$ cat config.mk
export PLATFORM = ihp-sg13g2
export DESIGN_NAME = rs232_rx_fifo_flat
export DESIGN_NICKNAME = d
export VERILOG_FILES = /design/src/rtl/rs232_rx_fifo_if.sv /design/src/rtl/rs232_rx_fifo.sv /design/src/flat_wrapper.sv
export SDC_FILE = /design/constraint.sdc
export NUM_CORES = 1
export LEC_CHECK = 0
export ABC_CLOCK_PERIOD_IN_PS = 1290
export BUFFER_PORTS_ARGS = -buffer_cell sg13g2_buf_2
export CAP_MARGIN = 20
export CORE_MARGIN = 35
export CORE_UTILIZATION = 40
export CTS_CLUSTER_DIAMETER = 80
export DETAILED_ROUTE_END_ITERATION = 10
export GPL_TIMING_DRIVEN = 0
export RECOVER_POWER = 25
export SYNTH_ARGS = -nofsm -noshare
export SYNTH_HDL_FRONTEND = slang
export SYNTH_SLANG_ARGS = --single-unit
$ cat constraint.sdc
create_clock -name clk -period 1.29 [get_ports clk]
set_input_delay 0.0645 -clock clk [delete_from_list [all_inputs] [get_ports clk]]
set_output_delay 0.0645 -clock clk [all_outputs]
set_load 0.05 [all_outputs]
$ cat src/rtl/rs232_rx_fifo_if.sv
// ----------------------------------------------------------------------------
// rs232_rx_fifo_if
// Signal bundle between the RS232R receiver / CPU I/O bus and the receive FIFO.
//   Receiver side : rx_data (byte), rx_rdy (byte held), rx_done (acknowledge)
//   CPU side      : rd (pop head), dout (head byte), rdy (non-empty),
//                   count (stored entries), ovf (sticky overrun), clr_ovf
// Modports:
//   master - the environment (receiver + CPU bus) driving the FIFO
//   slave  - the FIFO itself
// ----------------------------------------------------------------------------
interface rs232_rx_fifo_if #(
   parameter int DEPTH_LOG2 = 4
);
   logic [7:0]          rx_data;
   logic                rx_rdy;
   logic                rx_done;
   logic                rd;
   logic [7:0]          dout;
   logic                rdy;
   logic [DEPTH_LOG2:0] count;
   logic                ovf;
   logic                clr_ovf;

   modport master (
      output rx_data, rx_rdy, rd, clr_ovf,
      input  rx_done, dout, rdy, count, ovf
   );

   modport slave (
      input  rx_data, rx_rdy, rd, clr_ovf,
      output rx_done, dout, rdy, count, ovf
   );
endinterface

$ cat src/rtl/rs232_rx_fifo.sv
// ----------------------------------------------------------------------------
// rs232_rx_fifo
// Receive buffer between the RS232R serial receiver and the CPU I/O bus.
// Each byte held by the receiver is drained through the rdy/done handshake
// into a 2**DEPTH_LOG2 entry FIFO; the CPU sees the head byte (show-ahead)
// and a non-empty flag in the same form RS232R presents them.
//
// Ports:
//   clk  - system clock
//   rst  - asynchronous reset, active low
//   bus  - rs232_rx_fifo_if.slave (rx_data/rx_rdy/rx_done receiver handshake,
//          rd/dout/rdy/count CPU read side, ovf/clr_ovf overrun status)
//
// Build option:
//   RXFIFO_OVERRUN_EN - when defined, a byte arriving at a full FIFO is
//   acknowledged and dropped and the sticky ovf flag is set. When undefined,
//   the byte is left in the receiver until space frees up and ovf reads 0.
// ----------------------------------------------------------------------------
module rs232_rx_fifo #(
   parameter int DEPTH_LOG2 = 4
) (
   input logic             clk,
   input logic             rst,
   rs232_rx_fifo_if.slave  bus
);
   localparam int AW    = DEPTH_LOG2;
   localparam int CW    = DEPTH_LOG2 + 1;
   localparam int DEPTH = 1 << DEPTH_LOG2;

   typedef enum logic {CAP_IDLE, CAP_WAIT} cap_state_e;

   cap_state_e       state_q, state_d;
   logic [AW-1:0]    wp_q, wp_d;
   logic [AW-1:0]    rp_q, rp_d;
   logic [CW-1:0]    count_q, count_d;
   logic             rx_done_q, rx_done_d;
   logic             ovf_q, ovf_d;
   logic             wr_en;
   logic             pop;
   logic             full;
   logic             can_accept;
   logic [7:0]       mem_q [DEPTH];

`ifndef RXFIFO_OVERRUN_EN
   // clr_ovf has no effect when overrun detection is not built in.
   logic unused_clr_ovf;
   assign unused_clr_ovf = bus.clr_ovf;
`endif

   always_comb begin
      state_d   = state_q;
      wp_d      = wp_q;
      rp_d      = rp_q;
      count_d   = count_q;
      rx_done_d = 1'b0;
      ovf_d     = ovf_q;
      wr_en     = 1'b0;

      full = (count_q == CW'(DEPTH));
      pop  = bus.rd && (count_q != '0);
      // A full FIFO still accepts when the head is popped in the same cycle.
      can_accept = !full || bus.rd;

      case (state_q)
         CAP_IDLE: begin
            if (bus.rx_rdy) begin
               if (can_accept) begin
                  wr_en     = 1'b1;
                  rx_done_d = 1'b1;
                  state_d   = CAP_WAIT;
               end
`ifdef RXFIFO_OVERRUN_EN
               else begin
                  // Drain the receiver anyway; the newest byte is lost.
                  rx_done_d = 1'b1;
                  state_d   = CAP_WAIT;
               end
`endif
            end
         end
         CAP_WAIT: begin
            // Wait for the receiver to drop rdy so each byte is taken once.
            if (!bus.rx_rdy) begin
               state_d = CAP_IDLE;
            end
         end
         default: state_d = CAP_IDLE;
      endcase

      if (wr_en) begin
         wp_d = wp_q + AW'(1);
      end
      if (pop) begin
         rp_d = rp_q + AW'(1);
      end
      if (wr_en && !pop) begin
         count_d = count_q + CW'(1);
      end else if (!wr_en && pop) begin
         count_d = count_q - CW'(1);
      end

`ifdef RXFIFO_OVERRUN_EN
      // Set has priority over a simultaneous clear.
      ovf_d = (ovf_q && !bus.clr_ovf) ||
              (state_q == CAP_IDLE && bus.rx_rdy && !can_accept);
`else
      ovf_d = 1'b0;
`endif
   end

   always_ff @(posedge clk or negedge rst) begin
      if (!rst) begin
         state_q   <= CAP_IDLE;
         wp_q      <= '0;
         rp_q      <= '0;
         count_q   <= '0;
         rx_done_q <= 1'b0;
         ovf_q     <= 1'b0;
      end else begin
         state_q   <= state_d;
         wp_q      <= wp_d;
         rp_q      <= rp_d;
         count_q   <= count_d;
         rx_done_q <= rx_done_d;
         ovf_q     <= ovf_d;
      end
   end

   // Storage is not reset; entries are only observed while rdy is high.
   always_ff @(posedge clk) begin
      if (wr_en) begin
         mem_q[wp_q] <= bus.rx_data;
      end
   end

   assign bus.dout    = mem_q[rp_q];
   assign bus.rdy     = (count_q != '0);
   assign bus.count   = count_q;
   assign bus.rx_done = rx_done_q;
   assign bus.ovf     = ovf_q;
endmodule

$ cat src/flat_wrapper.sv
// flat-port wrapper written by rule: the top's interface ports become plain ports
module rs232_rx_fifo_flat 
#(
   parameter int DEPTH_LOG2 = 4
)
  (clk, rst, bus_rx_data, bus_rx_rdy, bus_rd, bus_clr_ovf, bus_rx_done, bus_dout, bus_rdy, bus_count, bus_ovf);
  rs232_rx_fifo_if #(.DEPTH_LOG2(DEPTH_LOG2)) bus_i ();
  input logic clk;
  input logic rst;
  input wire logic [$bits(bus_i.rx_data)-1:0] bus_rx_data;
  input wire logic [$bits(bus_i.rx_rdy)-1:0] bus_rx_rdy;
  input wire logic [$bits(bus_i.rd)-1:0] bus_rd;
  input wire logic [$bits(bus_i.clr_ovf)-1:0] bus_clr_ovf;
  output wire logic [$bits(bus_i.rx_done)-1:0] bus_rx_done;
  output wire logic [$bits(bus_i.dout)-1:0] bus_dout;
  output wire logic [$bits(bus_i.rdy)-1:0] bus_rdy;
  output wire logic [$bits(bus_i.count)-1:0] bus_count;
  output wire logic [$bits(bus_i.ovf)-1:0] bus_ovf;
  assign bus_i.rx_data = bus_rx_data;
  assign bus_i.rx_rdy = bus_rx_rdy;
  assign bus_i.rd = bus_rd;
  assign bus_i.clr_ovf = bus_clr_ovf;
  assign bus_rx_done = bus_i.rx_done;
  assign bus_dout = bus_i.dout;
  assign bus_rdy = bus_i.rdy;
  assign bus_count = bus_i.count;
  assign bus_ovf = bus_i.ovf;
  rs232_rx_fifo #(.DEPTH_LOG2(DEPTH_LOG2)) u_core (.clk(clk), .rst(rst), .bus(bus_i));
endmodule
**Word level (Yosys, flattened, before mapping)**

Memories as Yosys holds them, arrays and structs flattened.
Index checks and enable logic that the tools add are counted.

- Bitwise logic cells: 1
- Equality and inequality tests: 1
- Multiplexer cells: 9
- Add/subtract/negate cells: 4
- Reduce and logical (&&, ||, !) cells: 9

Operator list:

| operator | count |
|---|---|
| 2-to-1 mux 5 bit | 2 |
| adder 4 x 1 -> 4 bit, second input constant | 2 |
| 2-to-1 mux 1 bit | 6 |
| adder 5 x 1 -> 5 bit, second input constant | 1 |
| equality test 5 bit, second input constant | 1 |
| nonzero test 5 bit | 1 |
| subtractor 5 x 1 -> 5 bit, second input constant | 1 |
| logical AND 1 bit | 3 |
| zero test 1 bit | 3 |
| one-hot mux 1 bit (2 select lines) | 1 |
| nonzero test 2 bit | 1 |
| logical OR 1 bit | 1 |
| inverter 1 bit | 1 |

- Memory bits (writable): 128
- Flip-flop bits (word level): 15
- Memories: 1

Memories:

| memory | depth | width | rd ports | clocked after Yosys merged registers in | wr ports | RTL line | RTL |
|---|---|---|---|---|---|---|---|
| u_core.mem_q | 16 | 8 | 1 | 0 | 1 | rs232_rx_fifo.sv:42 | `logic [7:0] mem_q [DEPTH];` |

**Depth between registers and ports, before layout**

Gate-level depths: netlist of run 1.

- Word-level depth: 10
- Mapped depth: 8

**Worst setup path after synthesis of run 1**

OpenSTA, ideal clock, no wires.

- Kind: register to register
- From: register u_core.count_q[1], in the netlist u_core.bus.count[1]
- To: memory u_core.mem_q[3][0]
- Setup slack: -0.084 ns
- Cell stages (with the launch flop): 9
- Required time: 1.168 ns
- Path buffers: 4
- Library setup time: 0.122 ns
- Arrival: 1.252 ns
- Cell sequence: dfrbpq_1 buf_2 nor4_2 a21o_2 buf_8 buf_16 nor4_2 buf_4 mux2_1

- Cells in the longest elaborated chain, start to end: 8

RTL lines:

| what | RTL line | RTL |
|---|---|---|
| start, declared | rs232_rx_fifo.sv:35 | `logic [CW-1:0] count_q, count_d;` |
| start signal, assigned | rs232_rx_fifo.sv:123 | `count_q <= count_d;` |
| equality test 5 bit | rs232_rx_fifo.sv:59 | `full = (count_q == CW'(DEPTH));` |
| zero test 1 bit | rs232_rx_fifo.sv:62 | `can_accept = !full \|\| bus.rd;` |
| logical OR 1 bit | rs232_rx_fifo.sv:62 |  |
| 2-to-1 mux 1 bit | rs232_rx_fifo.sv:67 | `if (can_accept) begin` |
| 2-to-1 mux 1 bit | rs232_rx_fifo.sv:66 | `if (bus.rx_rdy) begin` |
| 2-to-1 mux 1 bit | rs232_rx_fifo.sv:64 | `case (state_q)` |
| 2-to-1 mux 1 bit | rs232_rx_fifo.sv:131 | `if (wr_en) begin` |
| 2-to-1 mux 1 bit (not written as such) | rs232_rx_fifo.sv:132 | `mem_q[wp_q] <= bus.rx_data;` |
| end, declared | rs232_rx_fifo.sv:42 |  |

Every way passes these cells.

**Worst setup path in the final report of run 1**

- From: register u_core.rp_q[1]
- To: output port bus_dout[7]

- Cells in the longest elaborated chain, start to end: 1

RTL lines:

| what | RTL line | RTL |
|---|---|---|
| start, declared | rs232_rx_fifo.sv:34 | `logic [AW-1:0] rp_q, rp_d;` |
| start signal, assigned | rs232_rx_fifo.sv:122 | `rp_q <= rp_d;` |
| memory read (16 x 8 bit) | - |  |
| end, declared | flat_wrapper.sv:15 | `output wire logic [$bits(bus_i.dout)-1:0] bus_dout;` |

Every way passes these cells.

==> impl_metrics.py, run 1 <==
metrics = {
    "logic_synthesis": {
        "avgSynthCellArea_sq_um": 25.0,
        "synth_top_cell_by_area": "dfrbpq_1",
        "synth_compound_area_share_pct": 2.50,
        "ys_seq_area_share_pct": 55.8,
        "synth_mux_area_share_pct": 28.0,
        "synthTopCellsByArea": "dfrbpq_1 56%, mux2_1 20%, mux4_1 8.2%",
        "synth_xor_xnor_area_share_pct": 1.16,
        "synth_cells": 502,
        "netlist.area_leader.share_pct": 55.8,
        "synth_comb_area_leader": "multiplexers",
        "yosysWarnings": 1,
        "synthesis.area_sq_um": 12600,
        "synth-seq-cells": 143,
        "synth_cell_types": 35,
        "yosys.area_share.simple_pct": 6.75,
    },
    "sta": {
        "setup_viol": 121,
        "hold_viol_final": 0,
        "rsz0062_at_grt": "true",
        "worst_slew_pin_slew_ps": 338,
        "period_share_pct": 118,
        "relSlewSlack_pct": 86.5,
        "skew_ps": 5.68,
        "fanout_violations": 1,
        "finalCriticalPeriod_ps": 1520,
        "max_freq_mhz": 656,
        "slew_violations": 0,
        "setup_ws_ps": -233,
    },
    "clocking": {
        "clockRootBuffer": "buf_8",
        "cts_buffers": 49,
        "clockBufferDepth": 3,
        "htreeDepth": 5,
        "cts.clk_slew.worst_paths_ps": 30,
        "clock_latency_ps": 370,
        "clkSinkCount": 143,
        "cts_tree": "done",
    },
    "run_status": {
        "violations": "fanout limit, setup timing",
        "status": "finished with violations",
    },
    "floorplanning": {
        "dieArea_sq_um": 61100,
        "rows": 46,
        "io_pins": 29,
        "die_h_um": 247,
        "tapCellCount": 0,
        "start_util_pct": 40.9,
        "fp.dieW_um": 247,
        "core_sq_um": 30700,
    },
    "power_and_ir_drop": {
        "p_clk_share_pct": 24.3,
        "swShare_pct": 24.4,
        "seqPwrFrac_pct": 44.4,
        "combPwrFrac_pct": 31.2,
        "leakagePower_nw": 1040,
        "finalPower_mw": 21.9,
        "netSwitchingPower_mw": 5.35,
        "p_per_area_nw_per_um2": 1340,
        "internal_power_mw": 16.6,
        "peakVddDrop_mv": 15.2,
    },
    "route": {
        "drt_iter0_markers": 279,
        "first_pass_iters": 4,
        "wl_per_cell_um": 33.4,
        "routed-via-count": 4469,
        "wirelength_um": 25600,
        "ant_nets": 0,
        "viasPerCell": 5.83,
        "drc": 0,
    },
    "layout": {
        "finalNonFillerCells": 766,
        "drive_gt1_share_pct": 17.4,
        "antennaDiodeCount": 0,
        "final_util_pct": 53.1,
        "final_common_cell": "mux2_1",
        "register_area_sq_um": 7020,
        "num-nets-final": 766,
        "final_cell_mix": "136 x mux2_1, 135 x dfrbpq_1, 128 x tiehi, 63 x buf_1, 60 x buf_8",
        "area_growth_pct": 29.9,
        "fillers": 1585,
        "multi_input_area_sq_um": 4850,
    },
    "critical_path": {
        "critPathCaptureType": "primary output",
        "path_max_fanout": 7,
        "cpMaxStageDelayCell": "dfrbpq_2",
        "required_ps": 1230,
        "crit_type": "reg2out",
        "worstPathCellList": "buf_8 -> buf_16 -> buf_16 -> buf_16 -> mux4_1 -> a22oi_1 -> nand3_1 -> buf_8",
        "cp_data_arrival_time_ps": 1460,
        "path_common_cell": "buf_16",
        "slowest_delay_ps": 210,
        "crit_path_start_kind": "flop",
    },
    "placed_design": {
        "hpwl_um": 17200,
        "gp_congestion": 0.461,
        "placed_cells": 672,
        "io_buffers": 17,
    },
    "global_route": {
        "grt_pass1_wl_um": 37600,
        "grt_remaining_overflow": 0,
        "grt_pass1_vias": 4833,
        "grt_usage_pct": 5.53,
        "grt_start_max_net_pins": 17,
        "antenna_found_initial": 0,
    },
    "worst_hold_path": {
        "hold_path_class": "in2async",
    },
    "job": {
        "cap_violations": 0,
    },
}
==> critical path: cells and delay by family (launching register included) <==
family,cells,cell delay [ps]
buffers and inverters,5,450
DFF,1,210
AOI/OAI and AO/OA,1,110
muxes,1,130
and+or+nand+nor,1,200
==> state kept, by name (all words and copies together) (netlist names) <==
register and count:
u_core.bus.rx_done 1, u_core.mem_q 128, u_core.bus.count 5, u_core.rp_q 4
u_core.state_q 1, u_core.wp_q 4
==> power groups by stage <==
stage,clock network (mW),registers (mW),logic [mW]
6_report,5.33,9.74,6.84
3_3_place_gp,0,9.64,5.58
3_5_place_dp,0,9.73,5.81
4_1_cts,5.38,9.77,6.78
2_1_floorplan,0,9.56,4.34
5_1_grt,5.61,9.90,7.27
==> logic make-up (layout without fill, tap and decap cells) <==
family                 count (synthesis)  in the layout
XOR/XNOR                              10             10
multiplexers                         164            164
flip-flops                           143            143
AND/OR/NAND/NOR                       84             84
other                                  2            129
AO/OA/AOI/OAI                         28             28
buffers and inverters                 71            208
==> path summary, 6_finish.rpt <==
path | end | slack (ps) | start | depth (start not counted)
min in group clk | u_core.state_q | 240 | bus_rx_rdy | 4
max in group asynchronous | u_core.state_q | 850 | rst | 3
worst min register to register | u_core.bus.count[2] | 300 | u_core.bus.count[2] | 1
worst max register to register | u_core.mem_q[9][1] | -170 | u_core.bus.count[2] | 7
worst max-delay path | bus_dout[7] | -230 | u_core.rp_q[1] | 8
worst min-delay path | u_core.rp_q[0] | 130 | rst | 2
==> layer usage <==
metal	wire length (um)	part of all wire [%]	global-route usage (%)
Metal5	0	0	0
Metal4	556	2.2	0
Metal3	11000	43	8.70
Metal2	14000	55	13.9
==> metrics by stage <==
stage	hold WS (ps)	setup TNS, ps	instance area [sq um]	setup slack [ps]
2_1_floorplan	149	0	13500	3.86
3_3_place_gp	237	-2010	13600	-230
3_5_place_dp	238	-47470	13800	-801
4_1_cts	108	-1910	16300	-274
5_1_grt	121	-15340	16300	-319
6_report	128	-8740	16300	-233
==> cells in the mapped netlist (all sizes together) <==
| master | number |
|---|---|
| nand2 | 15 |
| nand3 | 11 |
| inv | 15 |
| mux4 | 27 |
| nand2b | 7 |
| a221oi | 5 |
| xnor2 | 5 |
| or4 | 1 |
| nor4 | 7 |
| buf | 56 |
| nand3b | 1 |
| xor2 | 5 |
| nor3 | 6 |
| nor2b | 9 |
| a21o | 5 |
| nor2 | 10 |
| dfrbpq | 143 |
| or3 | 8 |
| mux2 | 137 |
| a22oi | 7 |
| nand4 | 4 |
| tiehi | 1 |
| and2 | 3 |
| tielo | 1 |
| a21oi | 5 |
| o21ai | 6 |
| or2 | 2 |
==> final cells by class <==
cell class	instances	area share (%)
Inverter	15	0.579
Buffer	49	4.16
Multi-Input combinational cell	286	29.8
Timing Repair Buffer	80	6.96
Clock buffer	49	9.23
Clock inverter	15	0.501
Sequential cell	143	43.1
Tie cell	129	5.74
==> timing repair <==
action / 4_1_cts / 5_1_grt
hold buffers: 10 / 0
resized for setup: 83 / 18
setup endpoints to repair: 135 / 132
setup buffers: 16 / 12
pin swaps: 13 / 6
gates cloned: 0 / 0
hold endpoints to repair: 50 / 0
(Power assumes the default switching activity.)
==> run 2, diff against run 1 <==
==> constraint.sdc (replaced) <==
create_clock -name clk -period 1.29 [get_ports clk]
set_input_delay 0.258 -clock clk [delete_from_list [all_inputs] [get_ports clk]]
set_output_delay 0.258 -clock clk [all_outputs]
set_load 0.05 [all_outputs]
==> impl_metrics.py, run 2 (synthesized netlist as in run 1, its figures left out) <==
metrics = {
    "power_and_ir_drop": {
        "p_per_area_nw_per_um2": 1350,
        "leakagePower_nw": 1040,
        "peakVddDrop_mv": 15.2,
    },
    "layout": {
        "area_growth_pct": 31.3,
        "final_cell_mix": "137 x mux2_1, 136 x dfrbpq_1, 128 x tiehi, 72 x buf_8, 52 x buf_1",
        "drive_gt1_share_pct": 19.0,
        "largest_reg_flops": 128,
        "num-nets-final": 758,
        "final_common_cell": "mux2_1",
        "antennaDiodeCount": 0,
        "final_util_pct": 53.6,
        "final_cell_area_sq_um": 16500,
        "top_register": "u_core.mem_q",
    },
    "clocking": {
        "hold_buffers": 0,
        "cts_buffers": 49,
        "htreeDepth": 5,
        "cts.clk_slew.worst_paths_ps": 30,
        "clock_latency_ps": 370,
        "cts_tree": "done",
        "clkSinkCount": 143,
        "clockRootBuffer": "buf_8",
        "clockBufferDepth": 3,
    },
    "global_route": {
        "grt_remaining_overflow": 0,
        "metal2_usage_pct": 13.1,
        "top_usage_layer": "Metal2",
        "grt_usage_pct": 5.48,
        "grt_use_metal4_pct": 0.223,
        "grt_pass1_wl_um": 37100,
        "antenna_found_initial": 0,
        "grt_pass1_vias": 4838,
        "grt_start_max_net_pins": 17,
        "grt_use_metal3_pct": 9.05,
    },
    "job": {
        "cap_violations": 0,
    },
    "sta": {
        "setup_viol": 136,
        "relSlewSlack_pct": 88.8,
        "slew_violations": 0,
        "finalCriticalPeriod_ps": 1720,
        "skew_ps": 6.63,
        "fanout_violations": 1,
        "period_share_pct": 133,
        "worst_hold_slack_ps": 58.4,
        "setup_ws_ps": -431,
        "worst_slew_pin_slew_ps": 280,
        "hold_viol_final": 0,
        "max_freq_mhz": 581,
        "rsz0062_at_grt": "true",
    },
    "critical_path": {
        "cpMaxStageDelayCell": "a221oi_1",
        "required_ps": 1030,
        "worstPathCellList": "buf_8 -> buf_16 -> buf_16 -> buf_16 -> nor2b_2 -> a221oi_1 -> a21o_1 -> buf_8",
        "crit_cells": 8,
        "cp_num_buf_inv": 5,
        "path_max_fanout": 7,
        "reg2reg_depth": 9,
        "path_common_cell": "buf_16",
        "crit_type": "reg2out",
        "critPathCaptureType": "primary output",
        "cp_data_arrival_time_ps": 1460,
        "crit_path_start_kind": "flop",
        "worst_path_dominant_cell_family": "buffers and inverters",
        "slowest_delay_ps": 210,
    },
    "floorplanning": {
        "io_pins": 29,
        "die_h_um": 247,
        "start_util_pct": 40.9,
        "fp.dieW_um": 247,
        "core_sq_um": 30700,
        "dieArea_sq_um": 61100,
        "tapCellCount": 0,
        "rows": 46,
    },
    "placed_design": {
        "placed_area_sq_um": 13900,
        "hpwl_um": 16900,
        "io_buffers": 17,
        "gp_congestion": 0.466,
    },
    "route": {
        "viasPerCell": 5.89,
        "wl_metal3_um": 11100,
        "wirelength_metal2_um": 13100,
        "wirelength_um": 25000,
        "ant_nets": 0,
        "drc": 0,
        "routed-via-count": 4468,
        "first_pass_iters": 4,
        "drt_iter0_markers": 225,
        "routed-wl-metal4_um": 778,
        "wl_per_cell_um": 32.9,
    },
    "worst_hold_path": {
        "hold_path_class": "in2reg",
        "min_delay_path_depth": 3,
    },
    "run_status": {
        "violations": "fanout limit, setup timing",
        "status": "finished with violations",
    },
}
==> run 2: cell count changes in the layout (fill, tap and decap cells not counted), moves of 4 or more <==
cell           change
buf_8             +12
buf_1             -11
dlygate4sd3_1     -10
buf_16             +4
buf_4              -4
==> run 2: through the flow <==
step           total power [mW]  setup WS [ps]  instances  setup TNS [ps]
3_3_place_gp               15.4           -342        646           -6220
2_1_floorplan              14.0           3.86        629               0
4_1_cts                    22.2           -431        752           -4220
6_report                   22.2           -431        758          -15230
5_1_grt                    23.2           -522        758          -27290
3_5_place_dp               15.6           -860        672          -50340
==> run 2: area by class of cell <==
type | count | area [sq um]
Buffer | 50 | 846
Clock buffer | 49 | 1500
Clock inverter | 15 | 81.6
Fill cell | 1580 | 14200
Inverter | 15 | 102
Multi-Input combinational cell | 286 | 4850
Sequential cell | 143 | 7020
Tie cell | 129 | 936
Timing Repair Buffer | 71 | 1140
==> run 2: where the power goes <==
part | switching [mW] | internal [mW] | total [mW]
Sequential | 0.742 | 8.96 | 9.70
Clock | 1.62 | 3.71 | 5.33
Combinational | 2.99 | 4.21 | 7.21
Total | 5.36 | 16.9 | 22.2
==> run 2: final timing paths <==
path	from	slack, ps	end
worst max register to register	u_core.bus.count[0]	-160	u_core.mem_q[9][6]
max in group asynchronous	rst	670	u_core.bus.count[2]
worst min-delay path	bus_rx_rdy	60	u_core.state_q
worst max-delay path	u_core.rp_q[1]	-430	bus_dout[1]
min in group asynchronous	rst	310	u_core.rp_q[3]
worst min register to register	u_core.mem_q[4][6]	310	u_core.mem_q[4][6]
==> run 2: layer usage <==
metal,part of all wire (%),vias up
Metal1,-,2329
Metal2,52,2020
Metal4,3.1,2
Metal5,0.052,-
Metal3,44,117
==> run 2: tightest hold or removal path, stage by stage <==
cell,delay [ps]
buf_2,70
o21ai_1,40
inv_1,30
==> run 2: timing repair <==
item                                    4_1_cts  5_1_grt
gates resized for setup                     100       21
cloned                                        0        0
endpoints found under the setup margin      143      133
pin swaps                                    14       11
setup buffers                                24        8
==> run 3, diff against run 2 <==
--- a/config.mk
+++ b/config.mk
@@ -5,7 +5,7 @@
 export SDC_FILE = /design/constraint.sdc
 export NUM_CORES = 1
 export LEC_CHECK = 0
-export ABC_CLOCK_PERIOD_IN_PS = 1290
+export ABC_CLOCK_PERIOD_IN_PS = 1580
 export BUFFER_PORTS_ARGS = -buffer_cell sg13g2_buf_2
 export CAP_MARGIN = 20
 export CORE_MARGIN = 35
@@ -13,6 +13,7 @@
 export CTS_CLUSTER_DIAMETER = 80
 export DETAILED_ROUTE_END_ITERATION = 10
 export GPL_TIMING_DRIVEN = 0
+export PLACE_DENSITY = 0.63
 export RECOVER_POWER = 25
 export SYNTH_ARGS = -nofsm -noshare
 export SYNTH_HDL_FRONTEND = slang
==> constraint.sdc (replaced) <==
create_clock -name clk -period 1.58 [get_ports clk]
set_input_delay 0.316 -clock clk [delete_from_list [all_inputs] [get_ports clk]]
set_output_delay 0.316 -clock clk [all_outputs]
set_load 0.05 [all_outputs]
==> impl_metrics.py, run 3 (synthesized netlist as in run 1, its figures left out) <==
metrics = {
    "run_status": {
        "status": "finished with violations",
        "violations": "fanout limit, setup timing",
    },
    "layout": {
        "final_cell_mix": "140 x dfrbpq_1, 137 x mux2_1, 128 x tiehi, 52 x buf_8, 50 x buf_1",
        "top_register": "u_core.mem_q",
        "drive_gt1_share_pct": 16.6,
        "register_area_sq_um": 7010,
        "num-nets-final": 745,
        "fillers": 1635,
        "antennaDiodeCount": 0,
        "multi_input_area_sq_um": 4830,
        "largest_reg_flops": 128,
        "area_growth_pct": 26.4,
        "final_common_cell": "dfrbpq_1",
    },
    "clocking": {
        "cts.clk_slew.worst_paths_ps": 30,
        "clockBufferDepth": 3,
        "clock_latency_ps": 380,
        "clkSinkCount": 143,
        "cts_tree": "done",
        "cts_buffers": 49,
        "htreeDepth": 5,
        "clockRootBuffer": "buf_8",
        "hold_buffers": 0,
    },
    "sta": {
        "setup_ws_ps": -155,
        "tns_ps": -3300,
        "fanout_violations": 1,
        "worst_slew_pin_slew_ps": 316,
        "setup_viol": 56,
        "hold_viol_final": 0,
        "period_share_pct": 110,
        "finalCriticalPeriod_ps": 1730,
        "relSlewSlack_pct": 87.4,
        "rsz0062_at_grt": "true",
        "skew_ps": 24.6,
        "max_freq_mhz": 576,
        "slew_violations": 0,
    },
    "floorplanning": {
        "rows": 46,
        "io_pins": 29,
        "core_sq_um": 30700,
        "tapCellCount": 0,
        "fp.dieW_um": 247,
        "die_h_um": 247,
        "start_util_pct": 40.9,
        "dieArea_sq_um": 61100,
    },
    "critical_path": {
        "path_max_fanout": 8,
        "critPathCaptureType": "primary output",
        "required_ps": 1260,
        "cp_data_arrival_time_ps": 1420,
        "crit_path_start_kind": "flop",
        "crit_type": "reg2out",
    },
    "global_route": {
        "grt_pass1_vias": 4772,
        "grt_usage_pct": 5.42,
        "grt_remaining_overflow": 0,
        "antenna_found_initial": 0,
        "grt_pass1_wl_um": 37000,
        "grt_start_max_net_pins": 17,
    },
    "route": {
        "wirelength_um": 24700,
        "ant_nets": 0,
        "wl_per_cell_um": 33.2,
        "routed-via-count": 4411,
        "drt_iter0_markers": 187,
        "viasPerCell": 5.92,
        "first_pass_iters": 4,
        "drc": 0,
    },
    "placed_design": {
        "dp_slack_ps": -801,
        "gp_congestion": 0.466,
        "hpwl_um": 17200,
        "io_buffers": 17,
    },
    "job": {
        "cap_violations": 0,
    },
    "power_and_ir_drop": {
        "p_per_area_nw_per_um2": 1120,
        "peakVddDrop_mv": 17.2,
        "leakagePower_nw": 1060,
    },
    "worst_hold_path": {
        "hold_path_class": "in2reg",
    },
}
run 3: power by group:
group	switching (mW)	internal [mW]
logic	2.36	3.08
clock network	1.30	3.03
registers	0.620	7.31
total	4.29	13.4
run 3: through the flow:
step,hold slack (ps),cells,instance area [sq um],power (mW),utilization (%)
5_1_grt,132,745,15900,18.5,51.6
4_1_cts,106,742,15800,17.7,51.6
3_5_place_dp,309,672,13800,12.7,45.0
2_1_floorplan,297,629,13500,11.3,-
6_report,123,745,15900,17.7,51.6
3_3_place_gp,306,646,13600,12.4,44.4
run 3: layer usage:
metal   share of wire (%)  wire length [um]  global-route usage [%]
Metal5                  0                 0                       0
Metal4                2.2               534                   0.132
Metal3                 44             11000                    8.85
Metal2                 53             13200                    13.1
run 3: layout make-up:
cell class                 instances  share of cell area, %
inverter                          15                  0.561
multi-input combinational        286                   30.4
clock buffer                      49                   9.49
timing repair buffer              55                   4.87
buffer                            53                   4.00
sequential                       143                   44.2
clock inverter                    15                  0.515
tie                              129                   5.90
run 3: repair_timing:
| action | 4_1_cts | 5_1_grt |
|---|---|---|
| setup buffers | 9 | 3 |
| endpoints found under the setup margin | 66 | 37 |
| gates resized for setup | 66 | 10 |
| pin swaps | 5 | 8 |
run 3: worst max-delay path: stages (launching register included):
cell and delay (ps):
dfrbpq_2 190, buf_8 80, buf_16 80, buf_4 80, mux4_1 200, inv_1 40, a221oi_1 130, mux2_1 150
buf_8 100
run 3: worst paths after layout:
path | from | end | slack (ps) | cells after the start
setup reg to reg | u_core.bus.count[1] | u_core.mem_q[9][7] | -120 | 10
hold / removal | bus_rx_rdy | u_core.state_q | 120 | 3
max in group asynchronous | rst | u_core.wp_q[0] | 910 | 3
min in group asynchronous | rst | u_core.wp_q[2] | 380 | 2
setup / recovery | u_core.rp_q[1] | bus_dout[6] | -150 | 8
hold reg to reg | u_core.mem_q[13][6] | u_core.mem_q[13][6] | 310 | 1
